This run uses the ASAP7 PDK with modified .lib files. The gates' delay, capacitance and power values were changed, so the results differ from those of the original ASAP7. The other PDK files (.lef, .gds, wire RC) are unchanged.

**src/rtl/msix_sched_pkg.sv**
```systemverilog
// Shared types and constants for the MSI-X vector scheduler.
package msix_sched_pkg;

    localparam int MSIX_MAX_VECTORS = 64;

    typedef enum logic [2:0] {
        IDLE  = 3'd0,
        FETCH = 3'd1,
        WAIT  = 3'd2,
        CHECK = 3'd3,
        SEND  = 3'd4
    } sched_state_e;

    typedef struct packed {
        logic [31:0] addr_lo;
        logic [31:0] addr_hi;
        logic [31:0] data;
        logic        mask;
    } msix_entry_t;

endpackage

```
**src/rtl/msix_rr_arbiter.sv**
```systemverilog
// Round-robin find-first-set: returns the first set request at or after
// ptr, wrapping from NUM_VECTORS-1 back to 0. Purely combinational.
module msix_rr_arbiter #(
    parameter int NUM_VECTORS = 8,
    localparam int VEC_W = $clog2(NUM_VECTORS)
)(
    input  logic [NUM_VECTORS-1:0] req,
    input  logic [VEC_W-1:0]       ptr,
    output logic [VEC_W-1:0]       grant,
    output logic                   found
);

    localparam int SW = VEC_W + 1;

    logic [SW-1:0] sum_s;

    // Scan from the pointer upwards, taking the first pending request
    always_comb begin
        grant = '0;
        found = 1'b0;
        sum_s = '0;
        for (int i = 0; i < NUM_VECTORS; i++) begin
            sum_s = {1'b0, ptr} + SW'(i);
            if (sum_s >= SW'(NUM_VECTORS)) begin
                sum_s = sum_s - SW'(NUM_VECTORS);
            end else begin
                sum_s = sum_s;
            end
            if (!found && req[sum_s[VEC_W-1:0]]) begin
                found = 1'b1;
                grant = sum_s[VEC_W-1:0];
            end else begin
                found = found;
            end
        end
    end

endmodule

```
**src/rtl/msi_x_vector_scheduler.sv**
```systemverilog
// MSI-X vector scheduler: pending bit array, round-robin pick, table fetch
// and one memory-write message request per serviced vector.
// Optional feature macro: MSIX_SCHED_STATS_EN adds saturating message and
// masked-exit counters (stat_msg_cnt, stat_mask_cnt).
module msi_x_vector_scheduler
    import msix_sched_pkg::*;
#(
    parameter int NUM_VECTORS = 8,
    localparam int VEC_W = $clog2(NUM_VECTORS)
)(
    input  logic                   clk,
    input  logic                   rst,
    input  logic                   msix_enable,
    input  logic                   function_mask,
    input  logic [NUM_VECTORS-1:0] vec_event,
    output logic                   tbl_rd_req,
    output logic [VEC_W-1:0]       tbl_rd_idx,
    input  logic                   tbl_rd_valid,
    input  logic [31:0]            tbl_addr_lo,
    input  logic [31:0]            tbl_addr_hi,
    input  logic [31:0]            tbl_data,
    input  logic                   tbl_vec_mask,
    output logic                   msg_valid,
    input  logic                   msg_ready,
    output logic [63:0]            msg_addr,
    output logic [31:0]            msg_data,
    output logic                   msg_is_64bit,
    output logic [VEC_W-1:0]       msg_vec,
    output logic [NUM_VECTORS-1:0] pba
`ifdef MSIX_SCHED_STATS_EN
    ,
    output logic [15:0]            stat_msg_cnt,
    output logic [15:0]            stat_mask_cnt
`endif
);

    sched_state_e           state_r;
    sched_state_e           state_s;
    logic [VEC_W-1:0]       rr_ptr_r;
    logic [VEC_W-1:0]       winner_r;
    logic [VEC_W-1:0]       winner_inc_s;
    logic [VEC_W-1:0]       arb_idx_s;
    logic                   arb_found_s;
    msix_entry_t            entry_r;
    logic                   is64_r;
    logic                   hs_s;
    logic                   mask_exit_s;
    logic [NUM_VECTORS-1:0] clr_s;

    msix_rr_arbiter #(.NUM_VECTORS(NUM_VECTORS)) u_arb (
        .req   (pba),
        .ptr   (rr_ptr_r),
        .grant (arb_idx_s),
        .found (arb_found_s)
    );

    assign winner_inc_s = (winner_r == VEC_W'(NUM_VECTORS - 1)) ? '0 : winner_r + VEC_W'(1);
    assign hs_s         = msg_valid & msg_ready & msix_enable;
    assign mask_exit_s  = msix_enable & (state_r == CHECK) & (entry_r.mask | function_mask);

    assign tbl_rd_idx   = winner_r;
    assign msg_vec      = winner_r;
    assign msg_addr     = {entry_r.addr_hi, entry_r.addr_lo & 32'hFFFF_FFFC};
    assign msg_data     = entry_r.data;
    assign msg_is_64bit = is64_r;

    // State register
    always_ff @(posedge clk or posedge rst) begin
        if (rst) begin
            state_r <= IDLE;
        end else begin
            state_r <= state_s;
        end
    end

    // Next-state logic; losing MSI-X Enable aborts everything back to IDLE
    always_comb begin
        state_s = state_r;
        if (!msix_enable) begin
            state_s = IDLE;
        end else begin
            case (state_r)
                IDLE:    state_s = (!function_mask && arb_found_s) ? FETCH : IDLE;
                FETCH:   state_s = WAIT;
                WAIT:    state_s = tbl_rd_valid ? CHECK : WAIT;
                CHECK:   state_s = (entry_r.mask || function_mask) ? IDLE : SEND;
                SEND:    state_s = msg_ready ? IDLE : SEND;
                default: state_s = IDLE;
            endcase
        end
    end

    // Registered strobes aligned with the FETCH and SEND states
    always_ff @(posedge clk or posedge rst) begin
        if (rst) begin
            tbl_rd_req <= 1'b0;
            msg_valid  <= 1'b0;
        end else begin
            tbl_rd_req <= (state_s == FETCH);
            msg_valid  <= (state_s == SEND);
        end
    end

    // Winner latch, table entry capture and round-robin pointer update
    always_ff @(posedge clk or posedge rst) begin
        if (rst) begin
            winner_r <= '0;
            rr_ptr_r <= '0;
            entry_r  <= '0;
            is64_r   <= 1'b0;
        end else begin
            if (state_r == IDLE && state_s == FETCH) begin
                winner_r <= arb_idx_s;
            end else begin
                winner_r <= winner_r;
            end
            if (msix_enable && state_r == WAIT && tbl_rd_valid) begin
                entry_r <= '{addr_lo: tbl_addr_lo, addr_hi: tbl_addr_hi,
                             data: tbl_data, mask: tbl_vec_mask};
                is64_r  <= |tbl_addr_hi;
            end else begin
                entry_r <= entry_r;
                is64_r  <= is64_r;
            end
            if (hs_s || mask_exit_s) begin
                rr_ptr_r <= winner_inc_s;
            end else begin
                rr_ptr_r <= rr_ptr_r;
            end
        end
    end

    // Clear mask for the serviced vector on handshake
    always_comb begin
        clr_s = '0;
        if (hs_s) begin
            clr_s[winner_r] = 1'b1;
        end else begin
            clr_s = '0;
        end
    end

    // Pending bits: a new event in the handshake cycle beats the clear
    always_ff @(posedge clk or posedge rst) begin
        if (rst) begin
            pba <= '0;
        end else if (!msix_enable) begin
            pba <= '0;
        end else begin
            pba <= (pba & ~clr_s) | vec_event;
        end
    end

`ifdef MSIX_SCHED_STATS_EN
    // Saturating counters of sent messages and masked CHECK exits
    always_ff @(posedge clk or posedge rst) begin
        if (rst) begin
            stat_msg_cnt  <= 16'd0;
            stat_mask_cnt <= 16'd0;
        end else begin
            if (hs_s && stat_msg_cnt != 16'hFFFF) begin
                stat_msg_cnt <= stat_msg_cnt + 16'd1;
            end else begin
                stat_msg_cnt <= stat_msg_cnt;
            end
            if (mask_exit_s && stat_mask_cnt != 16'hFFFF) begin
                stat_mask_cnt <= stat_mask_cnt + 16'd1;
            end else begin
                stat_mask_cnt <= stat_mask_cnt;
            end
        end
    end
`endif

endmodule

```
**config.mk**
```make
export PLATFORM = asap7
export DESIGN_NAME = msi_x_vector_scheduler
export DESIGN_NICKNAME = d
export VERILOG_FILES = /design/src/rtl/msix_sched_pkg.sv /design/src/rtl/msix_rr_arbiter.sv /design/src/rtl/msi_x_vector_scheduler.sv
export SDC_FILE = /design/constraint.sdc
export NUM_CORES = 1
export LEC_CHECK = 0
export BC_NLDM_LIB_FILES = /design/modified/asap7sc7p5t_AO_RVT_FF_nldm_211120.lib /design/modified/asap7sc7p5t_INVBUF_RVT_FF_nldm_220122.lib /design/modified/asap7sc7p5t_OA_RVT_FF_nldm_211120.lib /design/modified/asap7sc7p5t_SIMPLE_RVT_FF_nldm_211120.lib /design/modified/asap7sc7p5t_SEQ_RVT_FF_nldm_220123.lib
export BUFFER_PORTS_ARGS = -buffer_cell BUFx4_ASAP7_75t_R
export CORE_UTILIZATION = 35
export CORNER = BC
export CTS_CLUSTER_SIZE = 24
export DETAILED_ROUTE_END_ITERATION = 8
export HOLD_SLACK_MARGIN = 12.0
export SETUP_SLACK_MARGIN = 15.0
export SYNTH_ARGS = -nofsm -noshare
export SYNTH_HDL_FRONTEND = slang
export SYNTH_SLANG_ARGS = --single-unit
```
**constraint.sdc**
```tcl
# times in ps, capacitances in fF
create_clock -name clk -period 379 [get_ports clk]
set_input_delay 37.9 -clock clk [delete_from_list [all_inputs] [get_ports clk]]
set_output_delay 37.9 -clock clk [all_outputs]
set_load 1 [all_outputs]
```
**asap7_excerpts/config.mk**
```make
# Some lines of asap7/config.mk
# The design's config.mk overrides what is set with ?=.
export DONT_USE_CELLS          = *x1p*_ASAP7* *xp*_ASAP7*
export DONT_USE_CELLS          += SDF* ICG*
export IO_PLACER_H             ?= M4
export IO_PLACER_V             ?= M5
export MIN_ROUTING_LAYER       ?= M2
export MIN_CLK_ROUTING_LAYER   ?= M4
export MAX_ROUTING_LAYER       ?= M7
```
**asap7_excerpts/tech.lef**
```lef
# Some lines of asap7/lef/asap7_tech_1x_201209.lef
LAYER M1
  TYPE ROUTING ;
  DIRECTION VERTICAL ;
  PITCH 0.036 ;
  WIDTH 0.018 ;
END M1
LAYER M2
  TYPE ROUTING ;
  DIRECTION HORIZONTAL ;
  WIDTH 0.018 ;
  PITCH 0.045 0.036 ;
END M2
LAYER M3
  TYPE ROUTING ;
  DIRECTION VERTICAL ;
  PITCH 0.036 ;
  WIDTH 0.018 ;
END M3
LAYER M4
  TYPE ROUTING ;
  DIRECTION HORIZONTAL ;
  PITCH 0.048 ;
  WIDTH 0.024 ;
END M4
LAYER M5
  TYPE ROUTING ;
  DIRECTION VERTICAL ;
  PITCH 0.048 ;
  WIDTH 0.024 ;
END M5
LAYER M6
  TYPE ROUTING ;
  DIRECTION HORIZONTAL ;
  PITCH 0.064 ;
  WIDTH 0.032 ;
END M6
LAYER M7
  TYPE ROUTING ;
  DIRECTION VERTICAL ;
  PITCH 0.064 ;
  WIDTH 0.032 ;
  TYPE ROUTING ;
  DIRECTION VERTICAL ;
END M7
# Some lines of asap7/lef/asap7sc7p5t_28_R_1x_220121a.lef
SITE asap7sc7p5t
  CLASS CORE ;
  SIZE 0.054 BY 0.270 ;
END asap7sc7p5t
```
**asap7_excerpts/setRC.tcl**
```tcl
# Some lines of asap7/setRC.tcl
# Resistance in kohm and capacitance in fF, per um of wire. Final timing uses extracted values instead.
set_layer_rc -layer M2 -resistance 4.62311E-02 -capacitance 1.84542E-01
set_layer_rc -layer M3 -resistance 3.63251E-02 -capacitance 1.53955E-01
set_layer_rc -layer M4 -resistance 2.03083E-02 -capacitance 1.89434E-01
set_layer_rc -layer M5 -resistance 1.93005E-02 -capacitance 1.71593E-01
set_layer_rc -layer M6 -resistance 1.18619E-02 -capacitance 1.76146E-01
set_layer_rc -layer M7 -resistance 1.25311E-02 -capacitance 1.47030E-01
set_wire_rc -signal -resistance 3.23151E-02 -capacitance 1.73323E-01
set_wire_rc -clock -resistance 5.13971E-02 -capacitance 1.44549E-01
```
**asap7_excerpts/modified/cells.lib**
```liberty
/* modified .lib (not the original values) */
/* An excerpt, not the whole library; the values are the modified ones that the flow read. It holds,
   for a selection of cell families, the type with the most instances after synthesis of run 1. Some
   cells of the worst setup path after synthesis of run 1 are included. Some of that path's arcs
   have their delay table, with only the index points near the path's slews and loads. Of an arc's
   conditions, only those that set its delay on the path are kept. The other tables are samples, cut
   to their first index points. Units and nominal conditions, the same in each file, are given once.
   Other cells, attributes and tables are omitted. */
/* /design/modified/asap7sc7p5t_AO_RVT_FF_nldm_211120.lib (modified) */
library (asap7sc7p5t_AO_RVT_FF_nldm_211120) {
  delay_model : table_lookup;
  capacitive_load_unit (1,ff);
  leakage_power_unit : "1pW";
  time_unit : "1ps";
  voltage_unit : "1V";
  nom_voltage : 0.77;
  lu_table_template (delay_template_7x7_x1) {
    variable_1 : input_net_transition;
    variable_2 : total_output_net_capacitance;
  }
  cell (AO221x2_ASAP7_75t_R) {
    area : 0.16038;
    pin (Y) {
      direction : output;
      function : "(A1 * A2) + (B1 * B2) + (C)";
      timing () {
        related_pin : "B1";
        timing_sense : positive_unate;
        timing_type : combinational;
        when : "(A1 * !A2 * B2 * !C)";
        cell_rise (delay_template_7x7_x1) {
          index_1 ("5, 10, 20");
          index_2 ("1.44, 2.88, 5.76");
          values ( \
            "25.9077, 29.5673, 35.5978", \
            "27.6459, 31.4431, 37.2192", \
            "31.2481, 34.8903, 40.8964" \
          );
        }
      }
    }
    pin (A1) {
      direction : input;
      capacitance : 0.434874;
    }
    pin (A2) {
      direction : input;
      capacitance : 0.406226;
    }
    pin (B1) {
      direction : input;
      capacitance : 0.473622;
    }
    pin (B2) {
      direction : input;
      capacitance : 0.445819;
    }
    pin (C) {
      direction : input;
      capacitance : 0.443218;
    }
  }
  cell (AOI21x1_ASAP7_75t_R) {
    area : 0.11664;
    leakage_power () {
      value : 55.7469;
    }
    pin (Y) {
      direction : output;
      function : "(!A1 * !B) + (!A2 * !B)";
    }
    pin (A1) {
      direction : input;
      capacitance : 1.02903;
    }
    pin (A2) {
      direction : input;
      capacitance : 0.904509;
    }
    pin (B) {
      direction : input;
      capacitance : 1.03054;
    }
  }
}
/* /design/modified/asap7sc7p5t_INVBUF_RVT_FF_nldm_220122.lib (modified) */
library (asap7sc7p5t_INVBUF_RVT_FF_nldm_211120) {
  lu_table_template (delay_template_7x7_x1) {
    variable_1 : input_net_transition;
    variable_2 : total_output_net_capacitance;
  }
  power_lut_template (power_template_7x7_x1) {
    variable_1 : input_transition_time;
    variable_2 : total_output_net_capacitance;
  }
  cell (BUFx2_ASAP7_75t_R) {
    area : 0.0729;
    leakage_power () {
      value : 66.9735;
    }
    pin (Y) {
      direction : output;
      function : "A";
      internal_power () {
        related_pin : "A";
        rise_power (power_template_7x7_x1) {
          index_1 ("5, 10");
          index_2 ("1.44, 2.88, 5.76");
          values ( \
            "0.119413, 0.124862, 0.130646", \
            "0.115838, 0.120583, 0.12609" \
          );
        }
      }
    }
    pin (A) {
      direction : input;
      capacitance : 0.41547;
    }
  }
  cell (BUFx3_ASAP7_75t_R) {
    area : 0.08748;
    pin (Y) {
      direction : output;
      function : "A";
      timing () {
        related_pin : "A";
        timing_sense : positive_unate;
        timing_type : combinational;
        cell_rise (delay_template_7x7_x1) {
          index_1 ("10, 20, 40");
          index_2 ("2.88, 5.76, 11.52");
          values ( \
            "19.5064, 23.317, 30.3224", \
            "23.0934, 26.9206, 33.8692", \
            "27.8896, 31.7599, 38.8303" \
          );
        }
      }
    }
    pin (A) {
      direction : input;
      capacitance : 0.499329;
    }
  }
  cell (INVx1_ASAP7_75t_R) {
    area : 0.04374;
    leakage_power () {
      value : 30.3331;
    }
    pin (Y) {
      direction : output;
      function : "!A";
      timing () {
        related_pin : "A";
        timing_sense : negative_unate;
        timing_type : combinational;
        cell_rise (delay_template_7x7_x1) {
          index_1 ("5, 10, 20");
          index_2 ("0.72, 1.44");
          values ( \
            "6.48656, 8.95298", \
            "8.33247, 11.0532", \
            "10.9448, 14.5588" \
          );
        }
      }
    }
    pin (A) {
      direction : input;
      capacitance : 0.683716;
    }
  }
}
/* /design/modified/asap7sc7p5t_OA_RVT_FF_nldm_211120.lib (modified) */
library (asap7sc7p5t_OA_RVT_FF_nldm_211120) {
  lu_table_template (delay_template_7x7_x1) {
    variable_1 : input_net_transition;
    variable_2 : total_output_net_capacitance;
  }
  power_lut_template (power_template_7x7_x1) {
    variable_1 : input_transition_time;
    variable_2 : total_output_net_capacitance;
  }
  cell (OA21x2_ASAP7_75t_R) {
    area : 0.10206;
    leakage_power () {
      value : 110.105;
    }
    pin (Y) {
      direction : output;
      function : "(A1 * B) + (A2 * B)";
      timing () {
        related_pin : "A1";
        timing_sense : positive_unate;
        timing_type : combinational;
        cell_rise (delay_template_7x7_x1) {
          index_1 ("5, 10");
          index_2 ("1.44, 2.88");
          values ( \
            "16.5691, 19.25", \
            "18.1173, 20.7988" \
          );
        }
      }
      internal_power () {
        related_pin : "B";
        when : "(!A1 * A2)";
        rise_power (power_template_7x7_x1) {
          index_1 ("5, 10, 20");
          index_2 ("1.44, 2.88");
          values ( \
            "0.126027, 0.131859", \
            "0.122602, 0.128048", \
            "0.119842, 0.123738" \
          );
        }
      }
    }
    pin (A1) {
      direction : input;
      capacitance : 0.469951;
    }
    pin (A2) {
      direction : input;
      capacitance : 0.492852;
    }
    pin (B) {
      direction : input;
      capacitance : 0.483604;
    }
  }
}
/* /design/modified/asap7sc7p5t_SIMPLE_RVT_FF_nldm_211120.lib (modified) */
library (asap7sc7p5t_SIMPLE_RVT_FF_nldm_250407) {
  lu_table_template (delay_template_7x7) {
    variable_1 : input_net_transition;
    variable_2 : total_output_net_capacitance;
  }
  cell (AND2x2_ASAP7_75t_R) {
    area : 0.08748;
    cell_leakage_power : 108.754;
    leakage_power () {
      value : 108.754;
    }
    pin (Y) {
      direction : output;
      function : "(A * B)";
    }
    pin (A) {
      direction : input;
      capacitance : 0.486353;
    }
    pin (B) {
      direction : input;
      capacitance : 0.496229;
    }
  }
  cell (AND4x2_ASAP7_75t_R) {
    area : 0.11664;
    pin (Y) {
      direction : output;
      function : "(A * B * C * D)";
      timing () {
        related_pin : "B";
        timing_sense : positive_unate;
        timing_type : combinational;
        cell_rise (delay_template_7x7) {
          index_1 ("5, 10");
          index_2 ("1.44, 2.88, 5.76");
          values ( \
            "31.1078, 35.1581, 41.7693", \
            "32.2752, 36.3327, 42.9344" \
          );
        }
      }
    }
    pin (A) {
      direction : input;
      capacitance : 0.564889;
    }
    pin (B) {
      direction : input;
      capacitance : 0.527732;
    }
    pin (C) {
      direction : input;
      capacitance : 0.525776;
    }
    pin (D) {
      direction : input;
      capacitance : 0.541024;
    }
  }
  cell (NAND2x1_ASAP7_75t_R) {
    area : 0.08748;
    cell_leakage_power : 75.9437;
    leakage_power () {
      value : 75.9437;
    }
    pin (Y) {
      direction : output;
      function : "(!A) + (!B)";
      timing () {
        related_pin : "A";
        timing_sense : negative_unate;
        timing_type : combinational;
        cell_rise (delay_template_7x7) {
          index_1 ("5, 10");
          index_2 ("0.72, 1.44");
          values ( \
            "7.83249, 9.85477", \
            "9.48792, 11.5223" \
          );
        }
      }
    }
    pin (A) {
      direction : input;
      capacitance : 1.06819;
    }
    pin (B) {
      direction : input;
      capacitance : 1.06974;
    }
  }
  cell (NOR2x1_ASAP7_75t_R) {
    area : 0.08748;
    cell_leakage_power : 63.7633;
    leakage_power () {
      value : 63.7633;
    }
    pin (Y) {
      direction : output;
      function : "(!A * !B)";
      timing () {
        related_pin : "A";
        timing_sense : negative_unate;
        timing_type : combinational;
        cell_rise (delay_template_7x7) {
          index_1 ("5, 10");
          index_2 ("0.72, 1.44, 2.88");
          values ( \
            "4.94239, 6.31843, 9.00979", \
            "5.83015, 7.25011, 9.95494" \
          );
        }
      }
    }
    pin (A) {
      direction : input;
      capacitance : 1.12212;
    }
    pin (B) {
      direction : input;
      capacitance : 1.13732;
    }
  }
  cell (OR2x2_ASAP7_75t_R) {
    area : 0.08748;
    cell_leakage_power : 138.839;
    leakage_power () {
      value : 138.839;
    }
    pin (Y) {
      direction : output;
      function : "(A) + (B)";
      timing () {
        related_pin : "A";
        timing_sense : positive_unate;
        timing_type : combinational;
        cell_rise (delay_template_7x7) {
          index_1 ("5, 10, 20, 40");
          index_2 ("1.44, 2.88");
          values ( \
            "10.9984, 12.812", \
            "12.2002, 14.0091", \
            "14.4651, 16.274", \
            "17.7472, 19.5918" \
          );
        }
      }
    }
    pin (A) {
      direction : input;
      capacitance : 0.574119;
    }
    pin (B) {
      direction : input;
      capacitance : 0.572042;
    }
  }
  cell (TIEHIx1_ASAP7_75t_R) {
    area : 0.04374;
    cell_leakage_power : 0.622689;
    leakage_power () {
      value : 0.622689;
    }
    pin (H) {
      direction : output;
      function : "1";
    }
  }
  cell (XNOR2x2_ASAP7_75t_R) {
    area : 0.16038;
    cell_leakage_power : 123.492;
    leakage_power () {
      value : 123.492;
    }
    pin (Y) {
      direction : output;
      function : "(A * B) + (!A * !B)";
      timing () {
        related_pin : "A";
        timing_sense : non_unate;
        timing_type : combinational;
        cell_rise (delay_template_7x7) {
          index_1 ("5, 10, 20");
          index_2 ("1.44, 2.88");
          values ( \
            "16.3809, 18.1721", \
            "17.2937, 19.0892", \
            "18.8912, 20.6844" \
          );
        }
      }
    }
    pin (A) {
      direction : input;
      capacitance : 0.790035;
    }
    pin (B) {
      direction : input;
      capacitance : 0.740468;
    }
  }
}
/* /design/modified/asap7sc7p5t_SEQ_RVT_FF_nldm_220123.lib (modified) */
library (asap7sc7p5t_SEQ_RVT_FF_nldm_220123) {
  lu_table_template (delay_template_7x7) {
    variable_1 : input_net_transition;
    variable_2 : total_output_net_capacitance;
  }
  power_lut_template (passive_power_template_7x1) {
    variable_1 : input_transition_time;
  }
  cell (DFFASRHQNx1_ASAP7_75t_R) {
    area : 0.37908;
    leakage_power () {
      value : 202.111;
    }
    pin (QN) {
      direction : output;
      function : "IQN";
      timing () {
        related_pin : "CLK";
        timing_sense : non_unate;
        timing_type : rising_edge;
        cell_rise (delay_template_7x7) {
          index_1 ("5, 10, 20");
          index_2 ("0.72, 1.44");
          values ( \
            "38.7911, 42.4996", \
            "40.382, 44.1011", \
            "43.2251, 46.9447" \
          );
        }
      }
    }
    pin (CLK) {
      direction : input;
      capacitance : 0.523278;
      internal_power () {
        when : "(!D * !RESETN * !SETN * !QN)";
        rise_power (passive_power_template_7x1) {
          index_1 ("5, 10, 20");
          values ( \
            "0.29436, 0.290101, 0.285975" \
          );
        }
      }
    }
    pin (D) {
      direction : input;
      capacitance : 0.648366;
    }
    pin (RESETN) {
      direction : input;
      capacitance : 0.835025;
    }
    pin (SETN) {
      direction : input;
      capacitance : 1.21104;
    }
    ff (IQN,IQNN) {
      clear : "!SETN";
      clocked_on : "CLK";
      next_state : "!D";
      preset : "!RESETN";
    }
  }
}
```
Results with the modified .lib:
After elaboration in Yosys (flattened, before gate mapping)
Index checks and enable logic that the tools add are counted.
- register bits after elaboration: 117
- bits in latches: 0
- memory bits (writable): 0
- memory bits (read-only): 0
- output and inout bits: 113
- memories: 0
- add/subtract/negate cells: 16
- $mul: 0
- divide/modulo/power cells: 0
- magnitude comparators: 18
- eq/ne operators: 7
- shift-type cells: 0
- mux-type cells: 51
- bitwise logic cells: 8
- reduce and logical (&&, ||, !) cells: 24
- operator list (cell ; number):
    3-bit 2-to-1 mux ; 20
    3-bit by 4-bit less-than comparator with 1-bit output (second input constant) ; 9
    32-bit OR reduction ; 1
    4-bit greater-or-equal comparator (second input constant) ; 7
    1-bit binary-select mux with 3-bit select ; 8
    3-bit by 1-bit subtractor with 3-bit output (second input constant) ; 8
    1-bit 2-to-1 mux ; 19
    3-bit by 3-bit adder with 4-bit output (second input constant) ; 4
    8-bit 2-to-1 mux ; 2
    3-bit case mux with 5 select lines ; 1
    1-bit logical AND ; 12
    3-bit equality test (second input constant) ; 3
    3-bit by 2-bit adder with 4-bit output (second input constant) ; 2
    8-bit AND ; 1
    1-bit logical NOT ; 8
    8-bit NOT ; 1
    8-bit bitwise OR ; 1
    3-bit by 1-bit equality test with 1-bit output (second input constant) ; 2
    3-bit by 2-bit equality test with 1-bit output (second input constant) ; 2
    3-bit by 1-bit adder with 4-bit output (second input constant) ; 1
    1-bit AND ; 4
    3-bit by 4-bit greater-or-equal comparator with 1-bit output (second input constant) ; 1
    3-bit by 1-bit adder with 3-bit output (second input constant) ; 1
    1-bit demux with 3-bit select ; 1
    other kinds (4) ; 5

Depth between registers and ports, before layout
Gate-level depths: netlist of run 1.
- depth after elaboration: 32
- gate-level depth with buffers: 11
- gate-level depth less buffers: 8

Modules after synthesis
A second synthesis of run 1 with hierarchy kept.
- cell total of the unflattened synthesis: 755
- area total of the unflattened synthesis: 98.925 um^2
- modules (own cells, without submodules) (module ; instances ; cells each ; area an instance (um^2)):
    msi_x_vector_scheduler ; 1 ; 617 ; 84.477
    msix_rr_arbiter ; 1 ; 138 ; 14.449

Least setup slack after synthesis of run 1
OpenSTA, ideal clock, no wires.
- path kind: reg-to-reg
- start point: reg rr_ptr_r[1]
- end point: reg winner_r[1] (netlist: msg_vec[1])
- data arrival time: 250.9 ps
- required time: 363.2 ps
- setup slack: 112.4 ps
- stages on the path, launching flop included: 11
- clock period less this slack: 266.6 ps
- path through: DFFASRHQNx1 BUFx6f BUFx3 OA211x2 OR5x1 AND4x2 OR2x2 OA21x2 BUFx12f OA21x2 AO221x2
- word-level cells in the longest chain between the ends: 32
- elaborated cells between the ends (all ways): 83
- those cells by class: add/sub: 15; order compare: 8; eq/ne: 1; mux: 43; reduce/logical: 16
- ends and longest elaborated chain (element ; line ; source):
    from (decl) ; msi_x_vector_scheduler.sv:39 ; logic [VEC_W-1:0] rr_ptr_r;
    from (signal assigned) ; msi_x_vector_scheduler.sv:126 ; rr_ptr_r <= winner_inc_s;
    from (signal assigned) ; msi_x_vector_scheduler.sv:128 ; rr_ptr_r <= rr_ptr_r;
    parallel branches: the longest is 32 deep, another holds 3-bit by 1-bit adder with 4-bit output ; n/a ;
    to (signal assigned) ; msi_x_vector_scheduler.sv:113 ; winner_r <= arb_idx_s;
    to (signal assigned) ; msi_x_vector_scheduler.sv:115 ; winner_r <= winner_r;
    to (decl) ; msi_x_vector_scheduler.sv:40 ; logic [VEC_W-1:0] winner_r;
Several ways; the timed one is not identified. The select of a mux whose other input is x is not followed.
A chain may end at the register's enable or synchronous reset.

Worst setup path in the final report of run 1
Same ends and word-level chain as after synthesis.

The excerpt's cells in the synthesized netlist of run 1
- cells by type (library cell ; number ; total area (um^2)):
    BUFx2 ; 127 ; 9.258
    OA21x2 ; 120 ; 12.247
    INVx1 ; 117 ; 5.118
    DFFASRHQNx1 ; 114 ; 43.215
    OR2x2 ; 105 ; 9.185
    NAND2x1 ; 19 ; 1.662
    NOR2x1 ; 11 ; 0.962
    AOI21x1 ; 10 ; 1.166
    AND2x2 ; 8 ; 0.700
    XNOR2x2 ; 6 ; 0.962
    AO221x2 ; 1 ; 0.160
    AND4x2 ; 1 ; 0.117
    BUFx3 ; 1 ; 0.087
    TIEHIx1 ; 1 ; 0.044
    types not in the excerpt (24) ; 92 ; 10.541
    total ; 733 ; 95.426

Worst setup path after synthesis of run 1, arc by arc
OpenSTA, ideal clock, no wires.
- path kind: reg-to-reg
- clock arrival at the launching flip-flop: 0.0 ps
- arcs (library cell ; arc ; edge in and out ; slew at the input (ps) ; fanout ; load capacitance (fF) ; arc delay (ps)):
    DFFASRHQNx1 ; CLK->QN ; rise->rise ; 0.0 ; 2 ; 1.38 ; 40.6
    BUFx6f ; A->Y ; rise->rise ; 18.9 ; 10 ; 9.43 ; 24.5
    BUFx3 ; A->Y ; rise->rise ; 17.2 ; 10 ; 4.35 ; 24.1
    OA211x2 ; A1->Y ; rise->rise ; 16.0 ; 3 ; 1.63 ; 23.9
    OR5x1 ; B->Y ; rise->rise ; 11.5 ; 1 ; 0.53 ; 11.2
    AND4x2 ; B->Y ; rise->rise ; 5.5 ; 3 ; 2.30 ; 33.7
    OR2x2 ; A->Y ; rise->rise ; 18.2 ; 5 ; 2.77 ; 15.7
    OA21x2 ; A1->Y ; rise->rise ; 9.1 ; 1 ; 1.87 ; 18.6
    BUFx12f ; A->Y ; rise->rise ; 10.5 ; 9 ; 6.60 ; 18.1
    OA21x2 ; B->Y ; rise->rise ; 10.0 ; 1 ; 0.47 ; 16.2
    AO221x2 ; B1->Y ; rise->rise ; 6.3 ; 1 ; 0.65 ; 24.3
- data arrival time: 250.9 ps
- required time: 363.2 ps
- setup slack: 112.4 ps

Results with the modified .lib:
==> impl_metrics.env, run 1 <==
export IMPL_clk_pin_slew_ps=16
export IMPL_netlist_area_um2=95.43
export IMPL_yosysWarnings=1
export IMPL_diodes=0
export IMPL_placed_cells=1059
export IMPL_drc=0
export IMPL_synth_seq_area_share_pct=45.29
export IMPL_drive_above_1_share_pct=62.58
export IMPL_wl_mm=2.356
export IMPL_core_area_um2=266.8
export IMPL_cts_tree="built"
export IMPL_grt_usage_pct=8.397
export IMPL_cts_buffers=17
export IMPL_cts_resized=0
export IMPL_clock_latency_ps=75
export IMPL_r2r_start="rr_ptr_r[1]$_DFFE_PP0P_"
export IMPL_place_area_um2=116.7
export IMPL_cts_buffer_depth=2
export IMPL_finalClockSkew_ps=3.805
export IMPL_synth_cell_types=38
export IMPL_multiInputGateArea_um2=36.49
export IMPL_drt_iter0_drc=150
export IMPL_drt_pass1_iterations=3
export IMPL_endpoint="msg_vec[1]$_DFFE_PP0P_"
export IMPL_wire_per_inst_um=1.796
export IMPL_gp_congestion=0.5440
export IMPL_syn2layout_area_growth_pct=45.49
export IMPL_slew_headroom_pct=61.73
export IMPL_fillers=1397
export IMPL_rsz0062_at_grt="false"
export IMPL_rrSetupSlack_ps=75
export IMPL_critical_path_startpoint_type="register"
export IMPL_layout_setup_ws_ps=74.81
export IMPL_dpl_worst_slack_ps=81.42
export IMPL_final_cell_mix="BUFx4, BUFx2, OA21x2"
export IMPL_finalNetCount=1290
export IMPL_min_path_type="input port to async pin"
export IMPL_timing_hold_violations_final=0
export IMPL_grt_pass1_vias=7433
export IMPL_peakVddDrop_mv=8.460
export IMPL_die_height_um=18.51
export IMPL_dieArea_um2=342.7
export IMPL_cp_data_arrival_time_ps=367
export IMPL_post_route_period_util_pct=80.26
export IMPL_initial_utilization_pct=35.76
export IMPL_min_period_ps=304.2
export IMPL_grt_overflow_total=0
export IMPL_cts_root_buffer="BUFx4"
export IMPL_finalNonFillerCells=1312
export IMPL_placementRows=60
export IMPL_maxSlewViolCount=0
export IMPL_cts_sinks=114
export IMPL_r2r_end="msg_vec[1]$_DFFE_PP0P_"
export IMPL_critPathRequiredTime_ps=441
export IMPL_worst_pin_slew_ps=122.5
export IMPL_grt_max_degree=99
export IMPL_io_pins=224
export IMPL_grt_first_pass_wirelength_mm=3.705
export IMPL_crit_start="rr_ptr_r[1]$_DFFE_PP0P_"
export IMPL_syn_area_per_cell_um2=0.1302
export IMPL_synth_seq_cells=114
export IMPL_stdcell_area_um2=138.8
export IMPL_portBuffers=219
export IMPL_hold_buffers=219
export IMPL_vias=7764
export IMPL_synth_top_area_cell="DFFASRHQNx1"
export IMPL_drv_cap=0
export IMPL_htreeDepth=4
export IMPL_final_seq_area_um2=43.22
export IMPL_run_status="completed"
export IMPL_syn_inst=733
export IMPL_cts_setup_buffers=0
export IMPL_setup_tns_ps=0
export IMPL_r2r_cells=9
export IMPL_detail_route_antenna_nets=0
export IMPL_worst_setup_path_type="register to register"
export IMPL_setup_viol=0
export IMPL_dpl_hpwl_mm=1.650
export IMPL_path_max_fanout=38
export IMPL_fmax_mhz=3287
export IMPL_synthTopCellsByArea="DFFASRHQNx1, OA21x2, BUFx2, OR2x2, INVx1"
export IMPL_vias_per_cell=5.918
export IMPL_end_kind="register"
export IMPL_leakage_nw=74.69
export IMPL_yosysTopAreaCellShare_pct=45.29
export IMPL_power_density_nw_per_um2=16500
export IMPL_die_x_um=18.51
flip-flops by register name, summed over array words and instances, names as in the netlist:
name and cells:
msg_data 32, rr_ptr_r 3, msg_is_64bit 1, msg_addr 62, msg_valid 1, entry_r 1, tbl_rd_req 1, msg_vec 3
state_r 2, pba 8
metrics by stage:
step	hold slack, ps	util, %	power, mW
2_1_floorplan	41.81	-	1.663
3_3_place_gp	50.33	43.75	1.878
3_5_place_dp	51.46	43.75	1.877
4_1_cts	-1.519	51.89	2.303
5_1_grt	15.73	52.03	2.391
6_report	19.52	52.03	2.290
final cells by class:
cell class,count,share of cell area [%]
clock buffers,17,2.426
clock inverters,15,1.701
inverters,118,3.791
multi-input cells,365,26.29
flip-flops and latches,114,31.13
well taps,120,2.520
tie cells,116,3.655
repair buffers,447,28.49
routing by layer:
metal,global-route usage [%],up-vias,wire length (um)
M4,4.501,132,271
M3,16.30,457,1126
M6,0,0,0
M5,2.887,0,115
M7,0,-,0
M2,17.73,4163,842
M1,-,3012,-
worst max-delay path, stage by stage, from the launching register on:
cell,delay (ps)
DFFASRHQNx1,41
BUFx3,45
NAND2x1,26
OA211x2,29
OR5x1,14
AND4x2,37
OR2x2,17
OA21x2,28
OA21x2,20
AO221x2,25
how the worst min path moves through the flow:
stage | endpoint | depth (start not counted) | slack [ps]
after global routing | state_r[1]$_DFF_PP0_ | 4 | 16
after floorplan | state_r[1]$_DFF_PP0_ | 2 | 42
after detailed placement | msg_is_64bit$_DFFE_PP0P_ | 2 | 51
after global placement | msg_is_64bit$_DFFE_PP0P_ | 2 | 50
after CTS | state_r[1]$_DFF_PP0_ | 3 | -2
final | msg_addr[18]$_DFFE_PP0P_ | 4 | 20
cells by family (layout without fill, tap and decap cells):
logic type	Yosys count	after routing	share of synthesized area, %
AO/OA/AOI/OAI	175	175	19.62
XOR/XNOR	7	7	1.176
buffers and inverters	252	597	16.39
flip-flops	114	114	45.29
other	2	116	0.09167
AND/OR/NAND/NOR	183	183	17.43
Yosys cell counts (all sizes together):
cell type / count
BUF: 134
OA21: 120
INV: 118
DFFASRHQN: 114
OR2: 105
NAND2: 19
OA211: 19
OR3: 12
NOR2: 11
AOI21: 10
AND2: 8
AO21: 8
OAI21: 8
OR4: 8
OR5: 8
AND4: 6
XNOR2: 6
AND3: 3
AO221: 2
AO22: 2
AO32: 2
AOI211: 2
AND5: 1
AOI22: 1
NAND3: 1
NOR3: 1
OA22: 1
TIEHI: 1
TIELO: 1
XOR2: 1
power by group:
part           internal, mW  total [mW]  switching (mW)  leakage, nW
clock network         0.157       0.394           0.236         3.60
registers             0.678       0.769          0.0909         14.4
logic                 0.539        1.13           0.589         56.7
Power figures use the tool's default switching activity.
==> run 2, diff against run 1 <==
- clock period: 379 -> 250 ps (I/O delays scaled with it)
Results with the modified .lib:
==> run 2 against run 1 <==
  * The flow now finishes with violations (negative setup slack)
  * Flip-flop and latch count unchanged
  * Clock-buffer cell count unchanged
  * Register-to-register slack got worse by 98 ps
  * First-iteration DRC count decreased by 23%
  * Critical path depth increased by 1
  * Power increased by 58%
  * Clock skew increased by 0.31 ps
  * Global-route usage increased by 0.23 points
  * Die area unchanged
  * Routed wire length increased by 6.1%
  * Via count increased by 8.0%
  * Final cell count increased by 11%
  * Critical endpoint unchanged
  * Largest cell class is now buffers
==> impl_metrics.env, run 2 (synthesis gave the netlist of run 1 again) <==
export IMPL_syn2layout_area_growth_pct=57.25
export IMPL_cts_setup_buffers=0
export IMPL_grt_max_degree=53
export IMPL_run_status="finished with violations"
export IMPL_fillers=1408
export IMPL_die_height_um=18.51
export IMPL_fmax_mhz=3655
export IMPL_maxSlewViolCount=0
export IMPL_initial_utilization_pct=35.76
export IMPL_vias_per_cell=5.760
export IMPL_largest_reg_flops=62
export IMPL_critical_path_startpoint_type="register"
export IMPL_min_period_ps=273.6
export IMPL_failed_checks="negative setup slack"
export IMPL_placementRows=60
export IMPL_cts_root_buffer="BUFx4"
export IMPL_wl_m3_mm=1.235
export IMPL_drive_above_1_share_pct=66.62
export IMPL_io_pins=224
export IMPL_drv_cap=0
export IMPL_cts_sinks=114
export IMPL_leakage_nw=84.88
export IMPL_p_sw_mw=1.438
export IMPL_layout_setup_ws_ps=-23.57
export IMPL_wl_mm=2.500
export IMPL_detail_route_antenna_nets=0
export IMPL_grt_overflow_total=0
export IMPL_cts_buffer_depth=2
export IMPL_drt_iter0_drc=115
export IMPL_drc=0
export IMPL_path_max_fanout=21
export IMPL_switching_share_pct=39.74
export IMPL_worst_setup_path_type="register to register"
export IMPL_vias=8386
export IMPL_internal_power_mw=2.180
export IMPL_core_area_um2=266.8
export IMPL_cts_tree="built"
export IMPL_multiInputGateArea_um2=36.49
export IMPL_post_route_period_util_pct=109.4
export IMPL_finalClockSkew_ps=4.111
export IMPL_grt_usage_pct=8.627
export IMPL_min_path_type="input port to async pin"
export IMPL_peakVddDrop_mv=12.03
export IMPL_timing_hold_violations_final=0
export IMPL_wire_per_inst_um=1.717
export IMPL_wl_m2_um=880
export IMPL_setup_viol=4
export IMPL_worst_pin_slew_ps=78.79
export IMPL_grt_pass1_vias=7602
export IMPL_setup_tns_ps=-75.82
export IMPL_slew_headroom_pct=75.38
export IMPL_critPathRequiredTime_ps=310
export IMPL_dpl_hpwl_mm=1.745
export IMPL_dieArea_um2=342.7
export IMPL_power_density_nw_per_um2=24110
export IMPL_seq_power_share_pct=31.9
export IMPL_final_cell_mix="BUFx2, BUFx4, OA21x2"
export IMPL_clkPwrFrac_pct=16.4
export IMPL_clk_pin_slew_ps=15
export IMPL_final_seq_area_um2=43.22
export IMPL_combPwrFrac_pct=51.7
export IMPL_cts_buffers=17
export IMPL_gp_congestion=0.5457
export IMPL_cp_data_arrival_time_ps=333
export IMPL_grt_first_pass_wirelength_mm=3.785
export IMPL_finalNetCount=1434
export IMPL_rsz0062_at_grt="true"
export IMPL_dpl_worst_slack_ps=-17.59
export IMPL_die_x_um=18.51
export IMPL_clock_latency_ps=75
export IMPL_diodes=0
export IMPL_portBuffers=219
export IMPL_m4_length_um=259
export IMPL_end_kind="register"
export IMPL_htreeDepth=4
export IMPL_final_common_cell="BUFx2"
export IMPL_drt_pass1_iterations=4
==> run 2: stage by stage <==
step	total power [mW]	utilization, %	instances	hold slack (ps)	area [um2]
floorplan	2.518	-	847	28.91	100.5
global placement	2.973	45.44	1105	47.64	121.2
detailed placement	2.973	45.44	1105	47.41	121.2
CTS	3.620	53.75	1365	-21.90	143.4
global route	3.781	56.24	1456	17.92	150.1
finish	3.618	56.24	1456	21.11	150.1
==> run 2: layout make-up <==
type	count	area share, %
flip-flops and latches	114	28.80
well taps	120	2.332
multi-input cells	365	24.32
tie cells	116	3.381
clock buffers	17	2.244
clock inverters	15	1.448
inverters	118	3.508
repair buffers	591	33.97
==> run 2: worst paths after layout <==
path	start	end	slack, ps	depth (start not counted)
min in group clk	tbl_addr_hi[9]	msg_is_64bit$_DFFE_PP0P_	22	5
worst min register to register	msg_is_64bit$_DFFE_PP0P_	msg_is_64bit$_DFFE_PP0P_	52	2
worst min-delay path	rst	msg_vec[2]$_DFFE_PP0P_	21	5
worst max register to register	rr_ptr_r[1]$_DFFE_PP0P_	msg_vec[1]$_DFFE_PP0P_	-24	10
worst max-delay path	rr_ptr_r[1]$_DFFE_PP0P_	msg_vec[1]$_DFFE_PP0P_	-24	10
max in group asynchronous	rst	msg_addr[44]$_DFFE_PP0P_	197	5
==> run 2: layer usage <==
layer  up-vias  part of all wire (%)  GRT usage (%)
M7           -                     0              0
M6           0                     0              0
M5           0                   5.0          3.439
M4         138                    10          4.762
M3         479                    49          16.84
M2        4469                    35          17.55
M1        3300                     -              -
==> run 2: repair_timing <==
item                       CTS  global route
setup endpoints to repair    5             5
resized for setup            1             0
hold endpoints to repair   153            42
hold buffers               228            91
==> run 2: power groups by stage <==
| stage | clock [mW] | combinational [mW] | sequential (mW) |
|---|---|---|---|
| floorplan | 0 | 1.37 | 1.14 |
| global placement | 0 | 1.81 | 1.16 |
| detailed placement | 0 | 1.81 | 1.16 |
| CTS | 0.608 | 1.86 | 1.15 |
| global route | 0.630 | 1.99 | 1.17 |
| finish | 0.595 | 1.87 | 1.15 |
==> run 2: worst max-delay path: stages, from the launching register on <==
cell         delay, ps
DFFASRHQNx1         50
BUFx6f              29
NAND2x1              9
OA211x2             32
BUFx6f              19
OR3x1               18
OAI21x1              9
AND4x1              32
OA211x2             23
OR2x2               11
AO221x2             24
==> run 3, diff against run 2 <==
- CORE_ASPECT_RATIO: default -> 0.9
Results with the modified .lib:
==> run 3 against run 2 <==
  * The flow still finishes with violations (negative setup slack)
  * Sequential power is essentially flat
  * Non-clock buffer count shrank 6
  * Worst hold slack lost 6.4 ps
==> impl_metrics.env, run 3 (synthesis gave the netlist of run 1 again) <==
export IMPL_finalNonFillerCells=1444
export IMPL_die_height_um=17.67
export IMPL_clk_pin_slew_ps=15
export IMPL_post_route_period_util_pct=106.8
export IMPL_power_density_nw_per_um2=24300
export IMPL_wire_per_inst_um=1.787
export IMPL_io_pins=224
export IMPL_maxSlewViolCount=0
export IMPL_cts_tree="built"
export IMPL_vias_per_cell=5.855
export IMPL_peakVddDrop_mv=5.732
export IMPL_layout_setup_ws_ps=-16.96
export IMPL_rrSetupSlack_ps=-17
export IMPL_drt_pass1_iterations=4
export IMPL_cts_buffers=17
export IMPL_placementRows=57
export IMPL_cts_root_buffer="BUFx4"
export IMPL_crit_top_cell="AO21x1"
export IMPL_r2r_start="rr_ptr_r[0]$_DFFE_PP0P_"
export IMPL_portBuffers=219
export IMPL_detail_route_antenna_nets=0
export IMPL_cp_buffers_inverters=2
export IMPL_finalNetCount=1428
export IMPL_core_area_um2=266.8
export IMPL_grt_pass1_vias=7485
export IMPL_worst_pin_slew_ps=93.29
export IMPL_drc=0
export IMPL_crit_start="rr_ptr_r[0]$_DFFE_PP0P_"
export IMPL_grt_overflow_total=0
export IMPL_fmax_mhz=3746
export IMPL_final_cell_mix="BUFx2, BUFx4, OA21x2"
export IMPL_hold_slack_ps=14.71
export IMPL_cp_data_arrival_time_ps=327
export IMPL_path_max_fanout=7
export IMPL_rsz0062_at_grt="true"
export IMPL_r2r_cells=10
export IMPL_failed_checks="negative setup slack"
export IMPL_critPathMaxStageDelay_ps=47
export IMPL_final_common_cell="BUFx2"
export IMPL_die_x_um=19.41
export IMPL_cp_cell_sequence="BUFx6f > AND2x2 > OA211x2 > AO21x1 > OR3x1 > OR4x1 > OA21x2 > BUFx3 > NOR2x1 > AO21x1"
export IMPL_slew_headroom_pct=70.85
export IMPL_htreeDepth=4
export IMPL_min_delay_start="tbl_addr_hi[6]"
export IMPL_timing_hold_violations_final=0
export IMPL_grt_max_degree=51
export IMPL_r2r_end="msg_vec[0]$_DFFE_PP0P_"
export IMPL_place_area_um2=120.1
export IMPL_min_period_ps=267.0
export IMPL_grt_usage_pct=8.824
export IMPL_dpl_hpwl_mm=1.786
export IMPL_diodes=0
export IMPL_gp_congestion=0.6124
export IMPL_initial_utilization_pct=35.77
export IMPL_clock_latency_ps=75
export IMPL_cts_buffer_depth=2
export IMPL_drv_cap=0
export IMPL_cts_sinks=114
export IMPL_endpoint="msg_vec[0]$_DFFE_PP0P_"
export IMPL_cp_depth=10
export IMPL_drive_above_1_share_pct=66.54
export IMPL_min_path_type="input port to register"
export IMPL_setup_tns_ps=-50.05
export IMPL_run_status="finished with violations"
export IMPL_grt_first_pass_wirelength_mm=3.821
export IMPL_leakage_nw=84.75
export IMPL_worst_setup_path_type="register to register"
export IMPL_dieArea_um2=342.8
export IMPL_wl_mm=2.580
export IMPL_crit_family="compound AO/OA/AOI/OAI gates"
export IMPL_stdcell_area_um2=149.6
export IMPL_placed_cells=1089
export IMPL_largest_reg_flops=62
export IMPL_finalClockSkew_ps=3.810
export IMPL_critical_path_startpoint_type="register"
export IMPL_critPathRequiredTime_ps=310
export IMPL_slowest_stage="DFFASRHQNx1"
export IMPL_setup_viol=4
export IMPL_end_kind="register"
export IMPL_syn2layout_area_growth_pct=56.79
export IMPL_vias=8454
export IMPL_drt_iter0_drc=138
## run 3: layout make-up
type | instances | area [um2]
Clock buffer | 18 | 3.601
Fill cell | 1350 | 117.2
Clock inverter | 14 | 2.143
Sequential cell | 114 | 43.22
Tap cell | 114 | 3.324
Multi-Input combinational cell | 365 | 36.55
Tie cell | 116 | 5.074
Timing Repair Buffer | 585 | 50.45
Inverter | 118 | 5.263
## run 3: where the power goes
part / leakage [nW] / total (mW) / internal (mW) / switching, mW
logic: 66.5 / 1.86 / 0.907 / 0.958
registers: 14.4 / 1.15 / 1.03 / 0.126
clock network: 3.78 / 0.618 / 0.253 / 0.365
## run 3: worst min-delay path by stage
stage | to | slack, ps | cells after the start
after floorplan | state_r[1]$_DFF_PP0_ | 29 | 2
after detailed placement | msg_is_64bit$_DFFE_PP0P_ | 52 | 2
final | msg_addr[38]$_DFFE_PP0P_ | 15 | 5
after global placement | msg_is_64bit$_DFFE_PP0P_ | 50 | 2
after CTS | msg_addr[10]$_DFFE_PP0P_ | -22 | 3
after global routing | msg_addr[38]$_DFFE_PP0P_ | 12 | 5
## run 3: metrics by stage
| stage | setup WS (ps) | util, % | total power, mW |
|---|---|---|---|
| 3_3_place_gp | -9.948 | 45.01 | 2.946 |
| 4_1_cts | -14.12 | 53.41 | 3.618 |
| 3_5_place_dp | -11.25 | 45.01 | 2.948 |
| 6_report | -16.96 | 56.09 | 3.636 |
| 2_1_floorplan | -12.38 | - | 2.518 |
| 5_1_grt | -23.00 | 56.09 | 3.786 |
## run 3: per-layer routing
layer	share of wire [%]	wire length [um]	GRT usage, %
M7	0	0	0
M5	4.5	115	2.961
M6	0	0	0
M3	46	1186	16.50
M2	38	977	19.37
M4	12	300	4.735
## run 3: repair_timing
action	4_1_cts	5_1_grt
hold buffers	226	94
endpoints found under the hold margin	131	40
setup endpoints to repair	5	5
gates resized for setup	1	3
pin swaps	0	1
cloned	0	1
setup buffers	1	1
## run 3: worst reg2reg max path, stage by stage, from the launching register on
cell         delay [ps]
DFFASRHQNx1          47
BUFx6f               25
AND2x2               20
OA211x2              27
AO21x1               25
OR3x1                22
OR4x1                21
OA21x2               24
BUFx3                21
NOR2x1                5
AO21x1               14
